$ cat config.mk
export PLATFORM = ihp-sg13g2
export DESIGN_NAME = regfile_wb_arbiter
export DESIGN_NICKNAME = d
export VERILOG_FILES = /design/src/rtl/cpu_pkg.sv /design/src/rtl/wb_slot.sv /design/src/rtl/regfile_wb_arbiter.sv
export SDC_FILE = /design/constraint.sdc
export NUM_CORES = 1
export LEC_CHECK = 0
export ABC_AREA = 1
export BUFFER_PORTS_ARGS = -buffer_cell sg13g2_buf_2
export CORE_UTILIZATION = 45
export DETAILED_ROUTE_END_ITERATION = 12
export PLACE_DENSITY_LB_ADDON = 0.1
export SLEW_MARGIN = 20
export SYNTH_ARGS = -nofsm -noshare
export SYNTH_HDL_FRONTEND = slang
export SYNTH_HIERARCHICAL = 1
export SYNTH_SLANG_ARGS = --single-unit
$ cat constraint.sdc
create_clock -name clk -period 1.62 [get_ports clk]
set_input_delay 0.081 -clock clk [delete_from_list [all_inputs] [get_ports clk]]
set_output_delay 0.081 -clock clk [all_outputs]
set_load 0.1 [all_outputs]
$ cat src/rtl/cpu_pkg.sv
// cpu_pkg: shared widths, zero-register constant and writeback requester IDs
package cpu_pkg;
  localparam int DEF_DATA_W = 32;
  localparam int DEF_ADDR_W = 5;
  localparam logic [4:0] REG_ZERO = 5'd0;
  typedef enum logic {REQ_A = 1'b0, REQ_B = 1'b1} req_id_e;
endpackage

$ cat src/rtl/wb_slot.sv
// wb_slot: one-entry writeback holding register with full flag and relative age bit
module wb_slot #(
  parameter int DATA_W = 32,
  parameter int ADDR_W = 5
) (
  input  logic              clk,
  input  logic              reset,
  input  logic              load,
  input  logic              clear,
  input  logic              other_load,
  input  logic [ADDR_W-1:0] load_addr,
  input  logic [DATA_W-1:0] load_data,
  output logic              full,
  output logic              old,
  output logic [ADDR_W-1:0] addr,
  output logic [DATA_W-1:0] data
);
  // old=1 means this entry was accepted strictly before the other slot's entry
  always_ff @(posedge clk or negedge reset)
    if (!reset) begin
      full <= 1'b0;
      old  <= 1'b0;
      addr <= '0;
      data <= '0;
    end else begin
      full <= load | (full & ~clear);
      old  <= load ? 1'b0 : other_load ? 1'b1 : old;
      if (load) begin
        addr <= load_addr;
        data <= load_data;
      end
    end
endmodule

$ cat src/rtl/regfile_wb_arbiter.sv
// regfile_wb_arbiter: shares the register-file write port between two writeback requesters,
// oldest-first with round-robin on ties, and exports a pending-write bitmap for hazard stalls
module regfile_wb_arbiter
  import cpu_pkg::*;
#(
  parameter int DATA_W = DEF_DATA_W,
  parameter int ADDR_W = DEF_ADDR_W
) (
  input  logic                 clk,
  input  logic                 reset,
  input  logic                 a_valid,
  output logic                 a_ready,
  input  logic [ADDR_W-1:0]    a_addr,
  input  logic [DATA_W-1:0]    a_data,
  input  logic                 b_valid,
  output logic                 b_ready,
  input  logic [ADDR_W-1:0]    b_addr,
  input  logic [DATA_W-1:0]    b_data,
  output logic                 rf_write,
  output logic [ADDR_W-1:0]    rf_waddr,
  output logic [DATA_W-1:0]    rf_wdata,
  output logic [2**ADDR_W-1:0] pending
);
  logic              a_full, a_old, b_full, b_old;
  logic [ADDR_W-1:0] a_saddr, b_saddr;
  logic [DATA_W-1:0] a_sdata, b_sdata;
  logic              tie, grant_a, grant_b, load_a, load_b;
  req_id_e           rr;
  // grants depend only on slot state, so ready never depends on valid
  assign tie     = a_full & b_full & (a_old == b_old);
  assign grant_a = a_full & (~b_full | (a_old & ~b_old) | (tie & (rr == REQ_A)));
  assign grant_b = b_full & ~grant_a;
  assign a_ready = ~a_full | grant_a;
  assign b_ready = ~b_full | grant_b;
  assign load_a  = a_valid & a_ready & (a_addr != ADDR_W'(REG_ZERO));
  assign load_b  = b_valid & b_ready & (b_addr != ADDR_W'(REG_ZERO));
  wb_slot #(.DATA_W(DATA_W), .ADDR_W(ADDR_W)) u_slot_a (
    .clk(clk), .reset(reset), .load(load_a), .clear(grant_a), .other_load(load_b),
    .load_addr(a_addr), .load_data(a_data),
    .full(a_full), .old(a_old), .addr(a_saddr), .data(a_sdata)
  );
  wb_slot #(.DATA_W(DATA_W), .ADDR_W(ADDR_W)) u_slot_b (
    .clk(clk), .reset(reset), .load(load_b), .clear(grant_b), .other_load(load_a),
    .load_addr(b_addr), .load_data(b_data),
    .full(b_full), .old(b_old), .addr(b_saddr), .data(b_sdata)
  );
  always_ff @(posedge clk or negedge reset)
    if (!reset) begin
      rr       <= REQ_A;
      rf_write <= 1'b0;
      rf_waddr <= '0;
      rf_wdata <= '0;
    end else begin
      if (tie) rr <= (rr == REQ_A) ? REQ_B : REQ_A;
      rf_write <= grant_a | grant_b;
      if (grant_a | grant_b) begin
        rf_waddr <= grant_a ? a_saddr : b_saddr;
        rf_wdata <= grant_a ? a_sdata : b_sdata;
      end
    end
  always_comb begin
    pending = '0;
    if (a_full) pending[a_saddr] = 1'b1;
    if (b_full) pending[b_saddr] = 1'b1;
    if (rf_write) pending[rf_waddr] = 1'b1;
    pending[0] = 1'b0;
  end
endmodule

# --- Word level (Yosys, flattened, before mapping) ---
# Index checks and enable logic that the tools add are counted.
word_totals:
  rom_bits: 0
  ff_bits: 117
  mem_bits_rw: 0
  latch_bits: 0
  output_inout_bits: 72
  wordCells: 68
  mem_count: 0
  in_bits: 78
op_classes:
  magnitude_cmp: 6
  div_mod_pow: 0
  bitwise_logic: 27
  n_reduce_logical: 6
  addsub: 0
  shift: 0
  eq_ne: 1
  n_mux: 16
  n_mul: 0
op_table:
  columns: ["operator", "count"]
  rows:
  - ["two-way mux 32 bit", 4]
  - ["OR 32 bit", 2]
  - ["less-than comparator 5 x 6 -> 1 bit (second input constant)", 3]
  - ["demux 1 bit (select 5 bit)", 3]
  - ["greater-or-equal comparator 5 x 1 -> 1 bit (second input constant)", 3]
  - ["bitwise AND 1 bit", 12]
  - ["nonzero test 5 bit", 2]
  - ["two-way mux 1 bit", 8]
  - ["OR 1 bit", 7]
  - ["inverter 1 bit", 6]
  - ["two-way mux 5 bit", 1]
  - ["logical AND 1 bit", 3]
  - ["nonzero test 2 bit", 1]
  - ["equality test 1 bit", 1]

# --- Longest topological paths before layout ---
# Gate-level depths: netlist of run 1.
depth:
  ltp_word: 12
  depth_mapped: 13
  mapped_depth_nobuf: 10

# --- Modules after synthesis ---
# The synthesis of run 1 kept the hierarchy.
by_module_without_submodules:
  columns: ["mod", "cells_per_inst", "n_inst", "area_each_um2", "seq_area_each_um2"]
  rows:
  - ["wb_slot", 164, 2, 3064.5, 1910.6]
  - ["regfile_wb_arbiter", 451, 1, 5425.1, 1910.6]

# --- Worst setup path after synthesis of run 1 ---
# No wires, ideal clock.
synth_timing:
  kind: "flip-flop to output port"
  from: "register rf_write"
  to: "output port pending[29]"
  t_required_ns: 1.539
  setup_slack_ns: 0.121
  n_path_buf: 0
  arrival_ns: 1.418
  path_stages_with_launch: 5
  path_cell_list: "dfrbpq_1 > inv_1 > nor3_2 > nand2_1 > nand3_1"
synth_via:
  elab_chain_cells: 1
synth_rtl:
  columns: ["element", "line_no", "rtl"]
  rows:
  - ["start, declared", "regfile_wb_arbiter.sv:19", "output logic rf_write,"]
  - ["start signal, assigned", "regfile_wb_arbiter.sv:55", "rf_write <= grant_a | grant_b;"]
  - ["two-way mux 32 bit", "regfile_wb_arbiter.sv:65", "if (rf_write) pending[rf_waddr] = 1'b1;"]
  - ["end, declared", "regfile_wb_arbiter.sv:22", "output logic [2**ADDR_W-1:0] pending"]
# No other way between the ends.

# --- Worst setup path in the final report of run 1 ---
layout_timing:
  from: "register u_slot_a.addr[2]"
  to: "output port pending[21]"
layout_via:
  elab_chain_cells: 9
  elab_cells_between_ends: 10
  cone_classes: "2 x order compare; 5 x mux; 2 x bitwise; 1 x reduce/logical"
layout_rtl:
  columns: ["element", "line_no", "rtl"]
  rows:
  - ["start, declared", "wb_slot.sv:15", "output logic [ADDR_W-1:0] addr,"]
  - ["start signal, assigned", "wb_slot.sv:29", "addr <= load_addr;"]
  - ["less-than comparator 5 x 6 -> 1 bit (implied by the code) or greater-or-equal comparator 5 x 1 -> 1 bit (tied branches)", "regfile_wb_arbiter.sv:63", "if (a_full) pending[a_saddr] = 1'b1;"]
  - ["logical AND 1 bit (implied by the code)", "regfile_wb_arbiter.sv:63", null]
  - ["two-way mux 1 bit (implied by the code)", "regfile_wb_arbiter.sv:63", null]
  - ["demux 1 bit (select 5 bit) *", "regfile_wb_arbiter.sv:63", null]
  - ["two-way mux 32 bit *", "regfile_wb_arbiter.sv:63", null]
  - ["OR 32 bit (no source line)", null, null]
  - ["two-way mux 32 bit *", "regfile_wb_arbiter.sv:64", "if (b_full) pending[b_saddr] = 1'b1;"]
  - ["OR 32 bit (no source line)", null, null]
  - ["two-way mux 32 bit *", "regfile_wb_arbiter.sv:65", null]
# Mark *: on every way between the ends. The rest lies on a longest branch, timed or not.

==> impl_metrics.ini, run 1 <==
[sta]
finalCritPeriodShare = 0.946
period_needed_ns = 1.53
setup_viol = 0
drv_fanout = 1
drv_slew = 0
relSlewSlack = 0.856
worst_slack_ns = 0.0870
worst_pin_slew_ns = 0.361
clock.fmax_ghz = 0.652
setup_tns_ns = 0
hold_viol = 0
rsz0062_at_grt = yes
skew_ns = 0.00488

[drt]
wire_per_inst_um = 25.0
antenna_left = 0
routed_via_density = 5.52
num_vias = 6065
drc = 0
drt_iter0_markers = 311
routed_wl_mm = 27.4
first_pass_iters = 4

[floorplan]
die_height_um = 195
row_count = 42
dieArea_sq_um = 38100
dieWidth_um = 195
io_pins = 150
core_sq_um = 25400
initial_utilization = 0.455
n_tap_cell = 0

[yosys]
post-synth-top-area-fraction = 0.496
seq_area_frac_synth = 0.496
synth.avg_cell_area_sq_um = 14.8
syn_area_sq_um = 11600
yosysMostFrequentCell = nand2_1
synth_common_cells = 357 x nand2_1, 117 x dfrbpq_1, 106 x nand3_1, 43 x nand2_2, 32 x nor2b_1
syn_nets = 857
synth_warnings = 5
synth_area_leaders = dfrbpq_1 50%, nand2_1 22%, nand3_1 8.3%
synth-seq-cells = 117
synth.largest_area_cell = dfrbpq_1
synth_ff_type = dfrbpq_1
ys_types = 23
syn_inst = 779

[grt]
grt_antenna_before_repair = 0
grtUsageTotal = 0.0956
grt_max_degree = 17
grt_pass1_wl_mm = 42.6
gr-total-overflow = 0
grt_pass1_vias = 6332

[cells_and_area]
nNetsFinal = 1168
fill_cells = 1388
drive_above_1_share = 0.249
antenna_cells = 0
final_cell_count_no_fill = 1099
fin_util = 0.615
multi_input_area_sq_um = 4930
area_growth_pct = 35.1
regArea_sq_um = 5730

[power_and_ir_drop]
power_density_nw_per_um2 = 1100
peakVddDrop_uv = 13300
leakage_nw = 725

[placement]
gp_congestion = 0.532
preCtsSetupSlack_ns = 0.0788
dp_hpwl_mm = 20.4
io_buffers = 148
dp.cells = 961

[setup_path]
setup.worst_path.start_class = flop
rr_worst_depth = 9
worst-path-max-fanout = 7
crit_arrival_ns = 1.45
cp-end-kind = primary output
path_class = reg2out
required_ns = 1.54

[hold_path]
hold_depth = 6
hold_path.class = in2reg

[clock_network]
cts_sinks = 117
clk_pin_slew_worst_paths_ns = 0.02
insertion_delay_ns = 0.37
cts_buffers = 49
clk_path_buf_depth = 3
htreeDepth = 5
ctsRootBufferMaster = buf_8
cts_tree = built

[status]
run_status = finished, violations left
violations = max-fanout violations

[flow_run]
cap_violations = 0
==> cells by family after synthesis <==
kind of cell | count (synthesis) | synth area share
compound gates | 2 | 0.00204
xor+xnor | 1 | 0.00126
buf+inv | 67 | 0.0793
flops | 117 | 0.496
other cells | 1 | 0.000628
simple gates | 591 | 0.421
==> what timing repair did <==
| action | CTS | global route |
|---|---|---|
| hold buffers | 74 | 0 |
| setup endpoints to repair | 0 | 61 |
| gates resized for setup | 0 | 5 |
| endpoints found under the hold margin | 74 | 0 |
| setup buffers | 0 | 4 |
==> cells in the final DEF (no fill, tap or decap), drive strengths merged <==
cell type    count
nand2          400
buf            273
dfrbpq         117
nand3          106
dlygate4sd3     74
inv             40
nor3            38
nor2b           32
nor2            13
a21oi            2
or2              1
nor4             1
xnor2            1
tielo            1
==> metal layers <==
metal	wire length [um]	part of all wire	track usage
Metal5	4	0.00015	0
Metal4	818	0.030	0.00243
Metal3	11800	0.43	0.146
Metal2	14800	0.54	0.245
==> registers in the layout, summed over array words and instances, names as in the netlist <==
name,flops
u_slot_a/old,1
rr,1
rf_wdata,32
u_slot_b/old,1
u_slot_a/full,1
rf_waddr,5
u_slot_b/data,32
u_slot_a/data,32
u_slot_b/addr,5
rf_write,1
u_slot_b/full,1
u_slot_a/addr,5
==> path summary, 6_finish.rpt <==
| check | start | end | slack, ns |
|---|---|---|---|
| max | u_slot_a/addr[2] | pending[21] | 0.09 |
| max in group asynchronous | reset | u_slot_a/data[23] | 1.06 |
| min in group asynchronous | reset | u_slot_b/data[15] | 0.13 |
| min reg2reg | u_slot_b/data[0] | u_slot_b/data[0] | 0.28 |
| max reg2reg | u_slot_b/full | rf_wdata[28] | 0.16 |
| min | a_valid | u_slot_a/data[29] | 0.1 |
==> where the power goes <==
group | switching, W | internal [W]
registers | 0.000671 | 0.00588
clock network | 0.00114 | 0.00294
logic | 0.00476 | 0.00179
==> area by class of cell <==
class	count	area share
flip-flops and latches	117	0.367
multi-input cells	594	0.316
repair buffers	298	0.205
clock buffers	49	0.0963
inverters	29	0.0113
clock inverters	11	0.00383
tie cells	1	0.000465
==> critical path: stages, from the launching register on <==
cell	delay [ns]
dfrbpq_1	0.27
inv_1	0.14
nor3_1	0.28
nand2_1	0.11
nand3_1	0.06
buf_2	0.22
==> stage by stage <==
step	power [W]	cell area (sq um)	hold slack, ns
after floorplan	0.0117	11600	0.178
after global placement	0.0128	12700	0.250
after detailed placement	0.0130	12700	0.249
after CTS	0.0172	15500	0.0907
after global routing	0.0180	15600	0.0947
final	0.0172	15600	0.0955
No activity file was read; power rests on OpenSTA's default activity.
==> run 2, diff against run 1 <==
- CORE_ASPECT_RATIO: default -> 1.5
==> run 2 against run 1 <==
  * The flow still finishes with violations (max-fanout violations)
  * Clock-buffer cell count is the same
  * Utilization up 0.61 points
  * Sequential cell count unchanged
  * Die area is 0.61% higher
  * Setup slack better by 0.023 ns
  * First-iteration DRC count is 7.4% higher
  * Sequential power about the same
  * Critical path type unchanged
  * Highest routed layer unchanged
==> impl_metrics.ini, run 2 (same netlist as run 1, synthesis figures left out) <==
[drt]
routed_wl_mm = 27.1
metal2Wirelength_mm = 14.6
routed_via_density = 5.51
num_vias = 6065
drc = 0
wl_metal4_um = 834
drt_iter0_markers = 334
antenna_left = 0
wire_per_inst_um = 24.6
route.metal3.wl_mm = 11.7
first_pass_iters = 5

[sta]
skew_ns = 0.00872
finalCritPeriodShare = 0.932
setup_tns_ns = 0
clock.fmax_ghz = 0.662
rsz0062_at_grt = no
hold_viol = 0
relSlewSlack = 0.854
worst_pin_slew_ns = 0.367
worst_slack_ns = 0.110
drv_fanout = 1
setup_viol = 0
drv_slew = 0
period_needed_ns = 1.51

[floorplan]
n_tap_cell = 0
core_sq_um = 25200
initial_utilization = 0.459
io_pins = 150
dieArea_sq_um = 38300
die_height_um = 231
dieWidth_um = 166
row_count = 51

[cells_and_area]
antenna_cells = 0
nNetsFinal = 1169
drive_above_1_share = 0.249
fin_area_sq_um = 15600
reg_top3 = rf_wdata x32, u_slot_a/data x32, u_slot_b/data x32
final_common_cell = nand2_1
area_growth_pct = 35.4
final_cell_mix = 357 x nand2_1, 155 x buf_2, 117 x dfrbpq_1

[setup_path]
worst-path-max-fanout = 8
required_ns = 1.54
crit_arrival_ns = 1.43
rr_worst_depth = 9
cp-end-kind = primary output
path_class = reg2out
setup.worst_path.start_class = flop

[placement]
dp_hpwl_mm = 20.2
preCtsSetupSlack_ns = 0.125
dpl_cell_area_sq_um = 12700
io_buffers = 148
gp_congestion = 0.553

[grt]
grt_antenna_before_repair = 0
grtUsageTotal = 0.0957
grt_pass1_vias = 6340
gr-total-overflow = 0
grt_pass1_wl_mm = 42.6
grt_max_degree = 17

[clock_network]
cts_sinks = 117
ctsRootBufferMaster = buf_8
cts_buffers = 49
clk_path_buf_depth = 3
cts_tree = built
insertion_delay_ns = 0.37
clk_pin_slew_worst_paths_ns = 0.02
htreeDepth = 5

[power_and_ir_drop]
peakVddDrop_uv = 94900
power_density_nw_per_um2 = 1100
leakage_nw = 720

[flow_run]
cap_violations = 0

[hold_path]
hold_path.class = in2reg
hold_depth = 6

[status]
run_status = finished, violations left
violations = max-fanout violations
[run 2: what timing repair did]
action	4_1_cts	5_1_grt
resized for setup	0	2
hold buffers	75	0
setup buffers	0	4
hold endpoints to repair	75	0
endpoints found under the setup margin	0	44
[run 2: cell type report]
cell class	instances	area (sq um)
tie cells	1	7.26
flip-flops and latches	117	5730
repair buffers	299	3260
fillers	1334	9530
clock inverters	11	59.9
multi-input cells	594	4900
inverters	29	176
clock buffers	49	1500
[run 2: worst paths after layout]
| kind | startpoint | endpoint | slack [ns] |
|---|---|---|---|
| setup / recovery | u_slot_b/addr[1] | pending[14] | 0.11 |
| hold / removal | b_valid | u_slot_b/data[29] | 0.14 |
| setup reg to reg | u_slot_b/full | u_slot_a/data[29] | 0.14 |
| hold reg to reg | u_slot_b/data[12] | u_slot_b/data[12] | 0.28 |
| min in group asynchronous | reset | u_slot_b/data[12] | 0.32 |
| max in group asynchronous | reset | u_slot_b/data[22] | 0.67 |
[run 2: routing by layer]
layer / vias up / track usage / part of all wire
Metal1: 3202 / - / -
Metal2: 2738 / 0.249 / 0.54
Metal3: 121 / 0.145 / 0.43
Metal4: 4 / 0.000706 / 0.031
Metal5: - / 0 / 0.00026
[run 2: stage by stage]
step | total power (W) | utilization | hold slack [ns] | std cells
after floorplan | 0.0117 | - | 0.178 | 779
after global placement | 0.0129 | 0.506 | 0.250 | 961
after detailed placement | 0.0129 | 0.506 | 0.251 | 961
after CTS | 0.0172 | 0.617 | 0.134 | 1096
after global routing | 0.0180 | 0.621 | 0.166 | 1100
final | 0.0172 | 0.621 | 0.139 | 1100
[run 2: worst max-delay path, stage by stage (launching register included)]
cell	delay (ns)
dfrbpq_1	0.24
inv_1	0.12
nor3_2	0.28
nand2_1	0.14
nand3_1	0.07
buf_2	0.22
[run 2: power breakdown]
group	switching, W	total, W	internal [W]
Clock	0.00114	0.00408	0.00294
Sequential	0.000662	0.00654	0.00588
Combinational	0.00475	0.00656	0.00181
==> run 3, diff against run 2 <==
==> constraint.sdc (replaced) <==
create_clock -name clk -period 1.62 [get_ports clk]
set_input_delay 0.081 -clock clk [delete_from_list [all_inputs] [get_ports clk]]
set_output_delay 0.081 -clock clk [all_outputs]
set_load 0.005 [all_outputs]
==> run 3 against run 2 <==
  * The run still ends with max-fanout violations unresolved
  * Sequential cell count stayed put
  * Setup slack improved by 0.074 ns
  * Critical path depth up 5
  * Global-route usage down 0.16 points
  * Critical path type is now reg2reg
  * Largest power group is now sequential cells
==> impl_metrics.ini, run 3 (same netlist as run 1, synthesis figures left out) <==
[floorplan]
io_pins = 150
dieWidth_um = 166
row_count = 51
die_height_um = 231
core_sq_um = 25200
initial_utilization = 0.459
dieArea_sq_um = 38300
n_tap_cell = 0

[hold_path]
hp-start = b_valid
hold_depth = 6
hold_path.class = in2reg
hold-path-endpoint = u_slot_b/data[31]

[placement]
gp_congestion = 0.547
io_buffers = 148
dpl_cell_area_sq_um = 12700
dp_hpwl_mm = 20.4

[cells_and_area]
regArea_sq_um = 5730
drive_above_1_share = 0.247
fill_cells = 1344
antenna_cells = 0
final_common_cell = nand2_1
nNetsFinal = 1167
fin_area_sq_um = 15500
multi_input_area_sq_um = 4900
area_growth_pct = 34.4
final_cell_mix = 357 x nand2_1, 157 x buf_2, 117 x dfrbpq_1
reg_top3 = rf_wdata x32, u_slot_a/data x32, u_slot_b/data x32

[setup_path]
critPathLaunch = u_slot_b/full
setup.worst_path.start_class = flop
path_class = reg2reg
cpMaxStageDelayCell = dfrbpq_1
crit_arrival_ns = 1.68
worst-path-max-fanout = 8
cpPeakStageDelay_ns = 0.25
required_ns = 1.86
rr_worst_depth = 10
path_cells = inv_4, a21oi_2, nand2_2, nand2_2, inv_1, a21oi_2, buf_2, buf_2, nand2_1, nand2_1
cp-end-kind = flop
rrSetupSlack_ns = 0.18
r2r-start = u_slot_b/full
worst_r2r_endpoint = u_slot_b/data[18]

[status]
run_status = finished, violations left
violations = max-fanout violations

[sta]
drv_slew = 0
period_needed_ns = 1.44
worst_pin_slew_ns = 0.365
drv_fanout = 1
rsz0062_at_grt = no
relSlewSlack = 0.854
setup_tns_ns = 0
clock.fmax_ghz = 0.697
setup_viol = 0
finalCritPeriodShare = 0.886
hold_viol = 0
skew_ns = 0.0110

[drt]
routed_via_density = 5.48
first_pass_iters = 4
drt_iter0_markers = 274
routed_wl_mm = 26.7
drc = 0
wire_per_inst_um = 24.3
num_vias = 6020
antenna_left = 0

[grt]
gr-total-overflow = 0
grtUsageTotal = 0.0941
grt_antenna_before_repair = 0
grt_pass1_wl_mm = 42.2
grt_pass1_vias = 6409
grt_max_degree = 17

[power_and_ir_drop]
leakage_nw = 723
peakVddDrop_uv = 23900
power_density_nw_per_um2 = 945

[clock_network]
cts_tree = built
htreeDepth = 5
cts_buffers = 49
cts_sinks = 117
clk_pin_slew_worst_paths_ns = 0.02
ctsRootBufferMaster = buf_8
insertion_delay_ns = 0.37
clk_path_buf_depth = 3

[flow_run]
cap_violations = 0
run 3: cell types whose count changed in the layout (fill, tap and decap cells not counted), sizes merged:
cell  delta
buf      -2
run 3: report_power, final:
group | internal, W | switching (W)
combinational | 0.00167 | 0.00238
clock | 0.00294 | 0.00116
sequential | 0.00588 | 0.000653
total | 0.0105 | 0.00419
run 3: timing repair:
action                                 4_1_cts  5_1_grt
endpoints found under the hold margin       77        0
setup endpoints to repair                    0       21
hold buffers                                75        0
resized for setup                            0        1
setup buffers                                0        0
run 3: final cells by class:
class                      count  share of cell area
inverter                      29              0.0113
tie                            1            0.000467
sequential                   117               0.369
timing repair buffer         297               0.202
multi-input combinational    594               0.316
clock buffer                  49              0.0969
clock inverter                11             0.00386
run 3: metrics by stage:
step / setup slack (ns) / hold WS [ns] / instances / total power [W] / utilization
global route: 0.0460 / 0.147 / 1098 / 0.0155 / 0.617
floorplan: 0.363 / 0.178 / 779 / 0.00930 / -
global placement: 0.204 / 0.249 / 963 / 0.0104 / 0.506
CTS: 0.0686 / 0.125 / 1098 / 0.0148 / 0.617
detailed placement: 0.0792 / 0.253 / 963 / 0.0105 / 0.506
finish: 0.184 / 0.118 / 1098 / 0.0147 / 0.617
run 3: worst max-delay path by stage:
stage | endpoint | slack [ns] | depth (start not counted)
global route | u_slot_a/data[10] | 0.05 | 10
CTS | u_slot_b/data[29] | 0.07 | 10
finish | u_slot_b/data[18] | 0.18 | 10
floorplan | u_slot_a/data[10] | 0.36 | 11
detailed placement | u_slot_b/data[18] | 0.08 | 10
global placement | u_slot_b/data[18] | 0.20 | 10
run 3: metal layers:
layer,GRT usage,routed length (um),up-vias
Metal1,-,-,3193
Metal2,0.240,14200,2727
Metal3,0.147,11800,100
Metal4,0,762,0
Metal5,0,0,-
run 3: critical path: cells and delay by family, from the launching register on:
family / cells / cell delay (ns)
simple gates: 4 / 0.32
buf+inv: 4 / 0.50
flops: 1 / 0.25
compound gates: 2 / 0.25
